==> src/rtl/mfun_pkg.sv <==
// mfun_pkg: shared state encoding, generator width and parameter defaults for the chip sequencer.
package mfun_pkg;
    typedef enum logic [1:0] {IDLE, LOADED, RUN} state_t;
    localparam int STATE_W = 4;
    localparam int LEN_W_DEF = 8;
    localparam int DIV_W_DEF = 5;
endpackage

==> src/rtl/mseq_step.sv <==
// mseq_step: one shift-right step of the 4-bit generator with tap-selected XOR feedback.
module mseq_step
    import mfun_pkg::*;
(
    input  logic [STATE_W-1:0] fase,
    input  logic [STATE_W-1:0] taps,
    output logic [STATE_W-1:0] next_fase,
    output logic               fb
);
    always_comb begin
        fb = ^(fase & taps);
        next_fase = {fb, fase[STATE_W-1:1]};
    end
endmodule

==> src/rtl/mseq_ctrl.sv <==
// mseq_ctrl: configurable chip sequencer with handshake config, clock divider,
// run length control and lockup detection.
module mseq_ctrl
    import mfun_pkg::*;
#(
    parameter int LEN_W = LEN_W_DEF,
    parameter int DIV_W = DIV_W_DEF
) (
    input  logic               clk,
    input  logic               rst,
    input  logic               cfg_valid,
    output logic               cfg_ready,
    input  logic [STATE_W-1:0] cfg_seed,
    input  logic [STATE_W-1:0] cfg_taps,
    input  logic [DIV_W-1:0]   cfg_div,
    input  logic [LEN_W-1:0]   cfg_len,
    input  logic               start,
    input  logic               stop,
    output logic               chip,
    output logic               chip_valid,
    output logic [STATE_W-1:0] fase,
    output logic               busy,
    output logic               done,
    output logic               period_wrap,
    output logic               err
);
    state_t state, state_nx;
    logic [STATE_W-1:0] seed, taps, next_fase;
    logic [DIV_W-1:0] div, div_cnt;
    logic [LEN_W-1:0] len, cnt;
    logic fb, cfg_ok, cfg_bad, go, step, last, lock;

    mseq_step u_step (
        .fase(fase),
        .taps(taps),
        .next_fase(next_fase),
        .fb(fb)
    );

    always_comb begin
        cfg_ready = state != RUN;
        busy = state == RUN;
        cfg_ok = cfg_valid && cfg_ready && cfg_seed != '0;
        cfg_bad = cfg_valid && cfg_ready && cfg_seed == '0;
        go = start && state == LOADED;
        step = busy && !stop && div_cnt == div;
        last = step && len != '0 && cnt == len - LEN_W'(1);
        // the updated state is zero exactly when feedback and the surviving bits are all zero
        lock = step && !fb && fase[STATE_W-1:1] == '0;
        state_nx = lock ? IDLE :
                   (busy && stop) || last ? LOADED :
                   go ? RUN :
                   cfg_ok ? LOADED : state;
    end

    always_ff @(posedge clk) begin
        if (rst) state <= IDLE;
        else state <= state_nx;
    end

    always_ff @(posedge clk) begin
        if (rst) begin
            seed <= '0;
            taps <= '0;
            div <= '0;
            len <= '0;
            div_cnt <= '0;
            cnt <= '0;
            fase <= '0;
            chip <= 1'b0;
            chip_valid <= 1'b0;
            done <= 1'b0;
            period_wrap <= 1'b0;
            err <= 1'b0;
        end else begin
            chip_valid <= step;
            done <= last;
            period_wrap <= step && next_fase == seed;
            err <= lock || cfg_bad;
            if (step) chip <= fase[0];
            if (cfg_ok) begin
                seed <= cfg_seed;
                taps <= cfg_taps;
                div <= cfg_div;
                len <= cfg_len;
            end
            if (go) begin
                fase <= seed;
                div_cnt <= '0;
                cnt <= '0;
            end else if (busy && !stop) begin
                div_cnt <= step ? '0 : div_cnt + DIV_W'(1);
                if (step) begin
                    fase <= next_fase;
                    cnt <= &cnt ? cnt : cnt + LEN_W'(1);
                end
            end
        end
    end
endmodule

==> config.mk <==
export PLATFORM = asap7
export DESIGN_NAME = mseq_ctrl
export DESIGN_NICKNAME = d
export VERILOG_FILES = /design/src/rtl/mfun_pkg.sv /design/src/rtl/mseq_step.sv /design/src/rtl/mseq_ctrl.sv
export SDC_FILE = /design/constraint.sdc
export NUM_CORES = 1
export LEC_CHECK = 0
export ABC_AREA = 1
export BUFFER_PORTS_ARGS = -buffer_cell BUFx2_ASAP7_75t_R
export CAP_MARGIN = 20
export CORE_MARGIN = 1
export CORE_UTILIZATION = 53
export CORNER = TC
export DETAILED_ROUTE_END_ITERATION = 10
export PLACE_DENSITY = 0.85
export SETUP_SLACK_MARGIN = 2.0
export SYNTH_ARGS = -nofsm -noshare
export SYNTH_HDL_FRONTEND = slang
export SYNTH_HIERARCHICAL = 1
export SYNTH_MINIMUM_KEEP_SIZE = 0
export SYNTH_SLANG_ARGS = --single-unit
==> constraint.sdc <==
# times in ps, capacitances in fF
create_clock -name clk -period 250 [get_ports clk]
set_input_delay 37.5 -clock clk [delete_from_list [all_inputs] [get_ports clk]]
set_output_delay 37.5 -clock clk [all_outputs]
set_load 1 [all_outputs]
==> results of run 1 <==
-- path summary, 6_finish.rpt --
path | endpoint | depth (start not counted)
worst max-delay path | state[1] | 8
worst min-delay path | err | 3
worst max register to register | state[1] | 8
worst min register to register | cnt[1] | 1
-- area by class of cell --
cell class,count,share of cell area
multi-input cells,220,0.482
flip-flops and latches,45,0.264
repair buffers,91,0.154
inverters,47,0.0439
well taps,62,0.0363
clock buffers,7,0.0185
clock inverters,1,0.00146
-- worst max-delay path, delay by kind of cell (launching register included) --
| kind | cells | cell delay [ps] |
|---|---|---|
| AND/OR/NAND/NOR | 5 | 137 |
| flip-flops | 1 | 62 |
| XOR/XNOR | 2 | 58 |
| buffers and inverters | 1 | 11 |
-- layer usage --
metal  vias up  track usage  wire [microns]
M7           -            0               0
M6           0            0               0
M5           0       0.0244              21
M4          23       0.0216              51
M3         125        0.182             367
M2        1580        0.168             279
M1        1211            -               -
-- flip-flops by register name, summed over array words and instances (netlist names) --
name,cells
seed,4
state,2
div_cnt,5
chip_valid,1
err,1
len,8
cnt,8
taps,4
div,5
chip,1
done,1
period_wrap,1
fase,4
-- what timing repair did --
| item | in CTS | in global routing |
|---|---|---|
| setup endpoints to repair | 24 | 22 |
| setup buffers | 4 | 3 |
| resized for setup | 4 | 5 |
| hold buffers | 1 | 0 |
| hold endpoints to repair | 1 | 0 |
| cloned | 0 | 0 |
| pin swaps | 6 | 8 |
-- kinds of logic after synthesis --
logic type	count (synthesis)
and+or+nand+nor	133
xor gates and xnor gates	19
AOI/OAI and AO/OA	68
DFF	45
buffers and inverters	61
-- metrics by stage --
stage / cell area [sq um] / utilization / cells / hold WS (ps) / setup TNS, ps
6_report: 49.8 / 0.692 / 473 / 3.97 / -75.0
5_1_grt: 49.8 / 0.692 / 473 / 0.972 / -174
4_1_cts: 49.3 / 0.686 / 470 / 3.76 / -51.9
3_5_place_dp: 47.7 / 0.663 / 457 / 59.0 / -23.6
3_3_place_gp: 47.7 / 0.663 / 457 / 58.2 / -8.68
2_1_floorplan: 39.9 / - / 326 / 32.2 / -193
-- power groups by stage --
stage	logic [mW]	clock network [mW]	registers, mW
6_report	0.145	0.141	0.231
2_1_floorplan	0.104	0	0.240
4_1_cts	0.143	0.141	0.231
5_1_grt	0.151	0.147	0.231
3_5_place_dp	0.139	0	0.240
3_3_place_gp	0.137	0	0.240
-- synth_stat cells, drive strengths merged --
| cell | instances | area share |
|---|---|---|
| AND2 | 17 | 0.039 |
| AND3 | 17 | 0.037 |
| AND4 | 3 | 0.0077 |
| AND5 | 1 | 0.0029 |
| AO21 | 12 | 0.026 |
| AO32 | 2 | 0.0059 |
| AOI21 | 14 | 0.041 |
| AOI211 | 2 | 0.0088 |
| BUF | 14 | 0.026 |
| DFFHQN | 45 | 0.33 |
| INV | 47 | 0.053 |
| NAND2 | 49 | 0.11 |
| NAND3 | 8 | 0.032 |
| NOR2 | 28 | 0.065 |
| NOR3 | 3 | 0.015 |
| OA21 | 20 | 0.051 |
| OA211 | 11 | 0.032 |
| OAI21 | 7 | 0.021 |
| OR2 | 1 | 0.0022 |
| OR3 | 3 | 0.0066 |
| OR4 | 3 | 0.0077 |
| XNOR2 | 6 | 0.024 |
| XOR2 | 13 | 0.053 |
==> summary.txt, run 1 <==
STA
  – Fin. Hold Viols: 0
  – Worst clock skew: 5.99 ps
  – Fin crit period: 267 ps
  – Fmax: 3.74 GHz
  – RSZ-0062 raised after global routing: yes
  – Setup violators final: 14
  – Slew @ Worst Pin: 63.0 ps
  – Slew margin rel.: 0.803
  – Post-route clock period utilization: 1.07
  – Final WS setup: -17.2 ps
  – Final Max Tran Viols: 0

CTS
  – Htree depth: 2
  – Clk slew on worst S/H paths: 44 ps
  – Clock Sinks: 45
  – Clk buf depth: 2
  – CTS buffer count: 5
  – Root Buffer: BUFx2
  – CTS tree: done
  – Skew-Pair Late Insertion Delay: 58 ps

Critical path
  – Setup crit end kind: flip-flop
  – Most frequent CP cell: OR4x1
  – WS Path Type: reg -> reg
  – Worst EP arrival: 327 ps
  – CP max FO: 3
  – R2r setup slk: -17 ps
  – Critical Path Start: taps[3]
  – Startpoint types: flip-flop
  – CP required: 309 ps
  – Worst path cell trace: INVx2, NAND2x1, XOR2x2, XOR2x1, OR4x1, OR4x1, AND3x1, AND2x2
  – CP max-delay cell: DFFHQNx1
  – Crit-path max cell delay: 62 ps
  – Reg-to-reg startpoint: taps[3]

Synthesis
  – Seq/Total Area, Yosys: 0.331
  – Compound-gate portion of the synthesized area: 0.187
  – Syn_nets: 352
  – Seq cells post-synth: 45
  – Post-synthesis simple-gate area fraction: 0.327
  – Post-Synthesis Cells: 326
  – Area share of xor/xnor cells in the synthesized design: 0.0772
  – Largest family of logic cells by synthesized area: simple AND/OR/NAND/NOR gates
  – Netlist Area Pre-Place: 39.7 sq um
  – Adder-cell share of the synthesized area: 0
  – Yosys cell types: 29
  – Syn avg cell area: 0.122 sq um
  – Synth warn: 33

Detailed routing
  – Pre-Repair DR Iteration Count: 2
  – Final antenna-violating net count: 0
  – Vias: 2939
  – Iter 0 DRT Violations: 49
  – Final wirelength: 719 microns
  – WL/cell: 1.52 microns
  – Via-per-instance ratio: 6.21
  – Post-route DRC: 0

Worst hold path
  – Hold_sp: rst
  – Worst min path class: in -> reg

GRT
  – First-pass GRT wire length: 1210 microns
  – Largest net degree at the start of global routing: 17
  – Vias in the first global route: 2918
  – Gr usage total: 0.0822
  – Grt ovf: 0

Layout
  – Ant. Diodes: 0
  – FF+latch area: 13.1 sq um
  – Leading cell type in the layout, fill and taps excluded: BUFx3
  – Multi-input gate area: 24.0 sq um
  – Nets: 436
  – Fraction of layout cells with a size suffix above 1: 0.455
  – Commonest cells after routing, fill and taps aside: BUFx3 (50), DFFHQNx1 (45), NAND2x1 (42), BUFx2 (42), INVx1 (39)
  – Fill cells: 332
  – Synth-to-layout area growth: 25.4%

Floorplanning
  – Chip height: 10.7 microns
  – Total Die Area: 113 sq um
  – Num rows: 31
  – I/O Pins: 37
  – Core ar.: 71.9 sq um
  – Die W: 10.7 microns
  – Initial Util: 0.552

Power and ir drop
  – Total power: 0.517 mW
  – PwrDens: 10400 nW/um^2
  – Leak pwr: 47.0 nW
  – Switch share: 0.295
  – Clock group share of total power: 0.273
  – Internal power: 0.364 mW
  – Sequential Power Share: 0.447
  – Psw: 0.153 mW
  – Comb power frac: 0.280
  – VDD IR-drop max: 0.00337 V

Place
  – Worst slack, placed: -13.5 ps
  – Dpl hpwl: 589 microns
  – Gp weighted congestion: 0.570
  – Number of I/O port buffers: 36

Run
  – Max cap viols: 0

Status
  – Failing checks: negative setup slack
  – Status: finished, violations left
(Power assumes the default switching activity.)
==> run 2, diff against run 1 <==
Settings changed: CORE_ASPECT_RATIO set to 1.2, PLACE_DENSITY 0.85 to not set, PLACE_DENSITY_LB_ADDON set to 0.08.
==> run 2 against run 1 <==
Against the previous run: the flow still finishes with violations (negative setup slack); register-to-register slack gained 7 ps; wire length shrank 0.42%; global-route usage shrank 0.11 points; sequential power is essentially flat; critical path depth grew 1; sequential share of layout area shrank 0.74 points; clock skew shrank 0.66 ps; count of clock-buffer cells in the layout grew 1; utilization grew 2.0 points; critical path type unchanged; highest routed layer unchanged.
==> summary.txt, run 2 (synthesis gave the netlist of run 1 again) <==
Floorplanning
  – I/O Pins: 37 (unchanged)
  – Chip height: 11.5 microns (+7.7%)
  – Die W: 9.90 microns (-7.1%)
  – Total Die Area: 114 sq um (+0.12%)
  – Core ar.: 71.9 sq um (about the same)
  – Num rows: 34 (+9.7%)
  – Initial Util: 0.552 (about the same)

Layout
  – Post-route cell area: 51.2 sq um (+2.9%)
  – Multi-input gate area: 24.2 sq um (+0.67%)
  – Synth-to-layout area growth: 29.1%
  – Final Util: 0.712 (+0.0199)
  – Leading cell type in the layout, fill and taps excluded: BUFx3
  – Fill cells: 400 (+20%)
  – FF+latch area: 13.1 sq um (unchanged)
  – Fin cells: 488 (+3.2%)
  – Nets: 445 (+2.1%)
  – Fraction of layout cells with a size suffix above 1: 0.469 (+0.0141)
  – Ant. Diodes: 0 (unchanged)
  – Commonest cells after routing, fill and taps aside: BUFx3 (57), DFFHQNx1 (45), BUFx2 (42), INVx1 (40), NAND2x1 (39)
  – Largest regs: cnt x8, len x8

STA
  – Final hold slack: 6.07 ps (+2.10 ps)
  – Setup TNS: -30.4 ps (+44.6 ps)
  – Setup violators final: 8 (-6)
  – Slew @ Worst Pin: 61.2 ps (-1.82 ps)
  – Final Max Tran Viols: 0 (unchanged)
  – Fin crit period: 261 ps (-6.54 ps)
  – Post-route clock period utilization: 1.04 (-0.0262)
  – Slew margin rel.: 0.809 (+0.00569)
  – RSZ-0062 raised after global routing: yes
  – Fmax: 3.84 GHz (+2.5%)
  – Worst clock skew: 5.33 ps (-0.660 ps)
  – Fin. Hold Viols: 0 (unchanged)
  – Final WS setup: -10.7 ps (+6.54 ps)

GRT
  – Largest net degree at the start of global routing: 27 (+10)
  – First-pass GRT wire length: 1220 microns (+0.83%)
  – Grt ovf: 0 (unchanged)
  – Vias in the first global route: 2903 (-0.51%)
  – Gr usage total: 0.0811 (-0.00106)

Detailed routing
  – Iter 0 DRT Violations: 41 (-16%)
  – Final wirelength: 716 microns (-0.42%)
  – WL/cell: 1.47 microns (-3.5%)
  – Wire length on M2: 257 microns (-7.9%)
  – Via-per-instance ratio: 5.80 (-6.6%)
  – Post-route DRC: 0 (unchanged)
  – Wire length on M3: 384 microns (+4.6%)
  – Pre-Repair DR Iteration Count: 2 (unchanged)
  – Final antenna-violating net count: 0 (unchanged)
  – Vias: 2831 (-3.7%)
  – M4 WL: 47 microns (-7.8%)

Critical path
  – CP max FO: 4 (+1)
  – CP required: 295 ps (-15 ps)
  – R2R depth: 9 (+1)
  – Startpoint types: flip-flop
  – Setup crit end kind: flip-flop
  – WS Path Type: reg -> reg
  – Worst EP arrival: 305 ps (-21 ps)

Run
  – Max cap viols: 0 (unchanged)

Place
  – Gp weighted congestion: 0.546 (-4.2%)
  – Dpl hpwl: 581 microns (-1.4%)
  – Worst slack, placed: -14.8 ps (-1.31 ps)
  – DP Area: 48.4 sq um (+1.6%)
  – Number of I/O port buffers: 36 (unchanged)
  – Placed Cells: 469 (+2.6%)

Power and ir drop
  – PwrDens: 10700 nW/um^2 (+2.7%)
  – Leak pwr: 49.2 nW (+4.7%)
  – VDD IR-drop max: 0.00422 V (+26%)
  – Total power: 0.546 mW (+5.7%)

Worst hold path
  – Hold path depth: 2 (-1)
  – Worst min path class: in -> reg

Status
  – Failing checks: negative setup slack
  – Status: finished, violations left

CTS
  – CTS tree: done
  – Htree depth: 2 (unchanged)
  – Root Buffer: BUFx2
  – Skew-Pair Late Insertion Delay: 56 ps (about the same)
  – Clock Sinks: 45 (unchanged)
  – Clk slew on worst S/H paths: 42 ps (-2 ps)
  – Clk buf depth: 2 (unchanged)
  – CTS buffer count: 5 (unchanged)
run 2: layout make-up:
cell class                 count  share of cell area
multi-input combinational    220               0.472
sequential                    45               0.256
timing repair buffer         100               0.167
inverter                      47              0.0424
tap                           68              0.0387
clock buffer                   8              0.0236
run 2: critical path, cell delays in order (launching register included):
cell	delay (ps)
DFFHQNx1	69
BUFx3	30
XOR2x2	37
NOR2x1	12
AOI21x1	18
NOR2x1	14
NAND2x1	16
NOR2x1	13
AOI21x1	18
AND2x2	22
run 2: where the power goes:
part | internal (mW) | switching (mW) | leakage (nW)
Sequential | 0.223 | 0.00755 | 10.0
Combinational | 0.0770 | 0.0739 | 37.5
Clock | 0.0934 | 0.0709 | 1.67
run 2: worst paths after layout:
| path | startpoint | endpoint | slack, ps |
|---|---|---|---|
| worst min-delay path | cfg_div[0] | div[0] | 6 |
| worst min register to register | cnt[1] | cnt[1] | 60 |
| worst max register to register | len[1] | state[1] | -11 |
| worst max-delay path | len[1] | state[1] | -11 |
run 2: what timing repair did:
item / 4_1_cts / 5_1_grt
setup endpoints to repair: 20 / 20
endpoints found under the hold margin: 1 / 0
pin swaps: 12 / 19
gates resized for setup: 8 / 4
setup buffers: 7 / 3
hold buffers: 1 / 0
run 2: layer usage:
layer  part of all wire  global-route usage
M6                    0                   0
M5                0.036              0.0254
M4                0.066              0.0201
M2                 0.36               0.164
M3                 0.54               0.182
M7                    0                   0
==> run 3, diff against run 2 <==
Settings changed: REMOVE_ABC_BUFFERS set to 1.
==> run 3 against run 2 <==
Against the previous run: the flow still finishes with violations (negative setup slack); design area down 1.9%; sequential share of layout area increased by 0.48 points; via count up 3.5%; power fell by 12%; first-iteration DRC count fell by 51%; clock power shrank 41%; worst setup slack lost 9.9 ps; die area stayed put; count of clock-buffer cells in the layout down 1; largest power group unchanged.
==> summary.txt, run 3 (synthesis gave the netlist of run 1 again) <==
Status
  – Status: finished, violations left
  – Failing checks: negative setup slack

CTS
  – CTS tree: done
  – Skew-Pair Late Insertion Delay: 55 ps (about the same)
  – Clk buf depth: 2 (unchanged)
  – Clk slew on worst S/H paths: 39 ps (-3 ps)
  – Clock Sinks: 45 (unchanged)
  – CTS buffer count: 5 (unchanged)
  – Htree depth: 2 (unchanged)
  – Root Buffer: BUFx2

Detailed routing
  – Post-route DRC: 0 (unchanged)
  – Iter 0 DRT Violations: 20 (-51%)
  – Final antenna-violating net count: 0 (unchanged)
  – M4 WL: 40 microns (-15%)
  – Wire length on M2: 269 microns (+4.7%)
  – Wire length on M3: 387 microns (+0.78%)
  – Via-per-instance ratio: 6.03 (+4.0%)
  – Final wirelength: 719 microns (+0.42%)
  – Pre-Repair DR Iteration Count: 2 (unchanged)
  – Vias: 2931 (+3.5%)
  – WL/cell: 1.48 microns (+0.83%)
  – Top Metal Used: M5

STA
  – Final hold slack: 7.24 ps (+1.17 ps)
  – Fin. Hold Viols: 0 (unchanged)
  – Final WS setup: -20.6 ps (-9.93 ps)
  – Fin crit period: 271 ps (+9.93 ps)
  – Slew @ Worst Pin: 56.1 ps (-5.05 ps)
  – Final Max Tran Viols: 0 (unchanged)
  – Worst clock skew: 5.21 ps (-0.121 ps)
  – RSZ-0062 raised after global routing: yes
  – Post-route clock period utilization: 1.08 (+0.0397)
  – Fmax: 3.70 GHz (-3.7%)
  – Slew margin rel.: 0.825 (+0.0158)
  – Setup violators final: 7 (-1)

Floorplanning
  – Core ar.: 71.9 sq um (unchanged)
  – I/O Pins: 37 (unchanged)
  – Num rows: 34 (unchanged)
  – Die W: 9.90 microns (unchanged)
  – Total Die Area: 114 sq um (unchanged)
  – Initial Util: 0.552 (unchanged)
  – Chip height: 11.5 microns (unchanged)

Layout
  – Post-route cell area: 50.3 sq um (-1.9%)
  – Fraction of layout cells with a size suffix above 1: 0.457 (-0.0121)
  – Ant. Diodes: 0 (unchanged)
  – Final Util: 0.699 (-0.0132)
  – Commonest cells after routing, fill and taps aside: BUFx3 (57), DFFHQNx1 (45), INVx1 (42), NAND2x1 (42), BUFx2 (42)
  – Synth-to-layout area growth: 26.7%
  – Leading cell type in the layout, fill and taps excluded: BUFx3
  – Fill cells: 398 (-0.50%)
  – Largest regs: cnt x8, len x8
  – Nets: 444 (-0.22%)

Place
  – Gp weighted congestion: 0.546 (about the same)
  – Dpl hpwl: 568 microns (-2.2%)
  – DP Area: 47.8 sq um (-1.2%)
  – Number of I/O port buffers: 36 (unchanged)

Power and ir drop
  – PwrDens: 9520 nW/um^2 (-11%)
  – Sequential Power Share: 0.482 (+0.059)
  – Leak pwr: 47.7 nW (-3.2%)
  – Psw: 0.147 mW (-3.8%)
  – Internal power: 0.332 mW (-16%)
  – Switch share: 0.306 (+0.0273)
  – VDD IR-drop max: 0.00266 V (-37%)
  – Clock group share of total power: 0.204 (-0.097)
  – Comb power frac: 0.314 (+0.038)

Critical path
  – CP max FO: 3 (-1)
  – WS Path Type: reg -> reg
  – R2R depth: 8 (-1)
  – CP required: 306 ps (+11 ps)
  – Setup crit end kind: flip-flop
  – Worst EP arrival: 326 ps (+21 ps)
  – Startpoint types: flip-flop

Run
  – Max cap viols: 0 (unchanged)

Worst hold path
  – Hold path depth: 2 (unchanged)
  – Worst min path class: in -> reg

GRT
  – Grt ovf: 0 (unchanged)
  – Largest net degree at the start of global routing: 25 (-7.4%)
  – Gr usage total: 0.0791 (-0.00204)
  – Vias in the first global route: 2828 (-2.6%)
  – First-pass GRT wire length: 1190 microns (-2.0%)
[run 3: cell count changes in the layout (fill, tap and decap cells not counted), moves of 2 or more]
| cell | before | now |
|---|---|---|
| BUFx10 | 2 | 0 |
| BUFx4f | 0 | 2 |
| NAND2x2 | 10 | 7 |
| NAND2x1 | 39 | 42 |
| INVx2 | 6 | 4 |
| INVx1 | 40 | 42 |
[run 3: power by group through the flow]
| stage | logic [mW] | clock network, mW | registers [mW] |
|---|---|---|---|
| after CTS | 0.144 | 0.0991 | 0.231 |
| after detailed placement | 0.141 | 0 | 0.240 |
| after floorplan | 0.0969 | 0 | 0.242 |
| after global routing | 0.157 | 0.105 | 0.231 |
| after global placement | 0.140 | 0 | 0.240 |
| final | 0.150 | 0.0974 | 0.230 |
[run 3: path summary, 6_finish.rpt]
| path | startpoint | end | slack [ps] |
|---|---|---|---|
| worst min-delay path | cfg_len[3] | len[3] | 7 |
| worst max-delay path | taps[0] | state[1] | -21 |
| worst min register to register | cnt[1] | cnt[1] | 63 |
| worst max register to register | taps[0] | state[1] | -21 |
[run 3: critical path: stages, from the launching register on]
cell and delay (ps):
DFFHQNx1 57, INVx1 13, NAND2x1 17, XOR2x2 31, XOR2x1 27, OR4x1 35, OR4x1 49, AND3x1 23
AND2x2 19
[run 3: layout make-up]
cell class | count | area [sq um] | share of cell area
Tap cell | 68 | 1.98 | 0.0395
Inverter | 47 | 2.14 | 0.0426
Timing Repair Buffer | 99 | 8.46 | 0.168
Clock buffer | 7 | 0.554 | 0.0110
Multi-Input combinational cell | 220 | 24.0 | 0.478
Sequential cell | 45 | 13.1 | 0.261
[run 3: timing repair]
item / 4_1_cts / 5_1_grt
setup buffers: 2 / 9
resized for setup: 7 / 12
endpoints found under the hold margin: 1 / 0
pin swaps: 9 / 26
hold buffers: 1 / 0
setup endpoints to repair: 21 / 20
[run 3: per-stage QoR]
step | TNS [ps] | setup WS (ps) | power [mW] | std cells
finish | -56.3 | -20.6 | 0.478 | 486
global route | -189 | -25.7 | 0.493 | 486
CTS | -42.4 | -18.6 | 0.473 | 477
detailed placement | -36.8 | -14.0 | 0.381 | 467
global placement | -31.9 | -11.5 | 0.380 | 467
floorplan | -1546 | -77.8 | 0.339 | 312
[run 3: layer usage]
metal | vias to the layer above | GRT usage
M2 | 1579 | 0.164
M3 | 100 | 0.174
M6 | 0 | 0
M5 | 0 | 0.0236
M4 | 26 | 0.0197
M7 | - | 0
M1 | 1226 | -
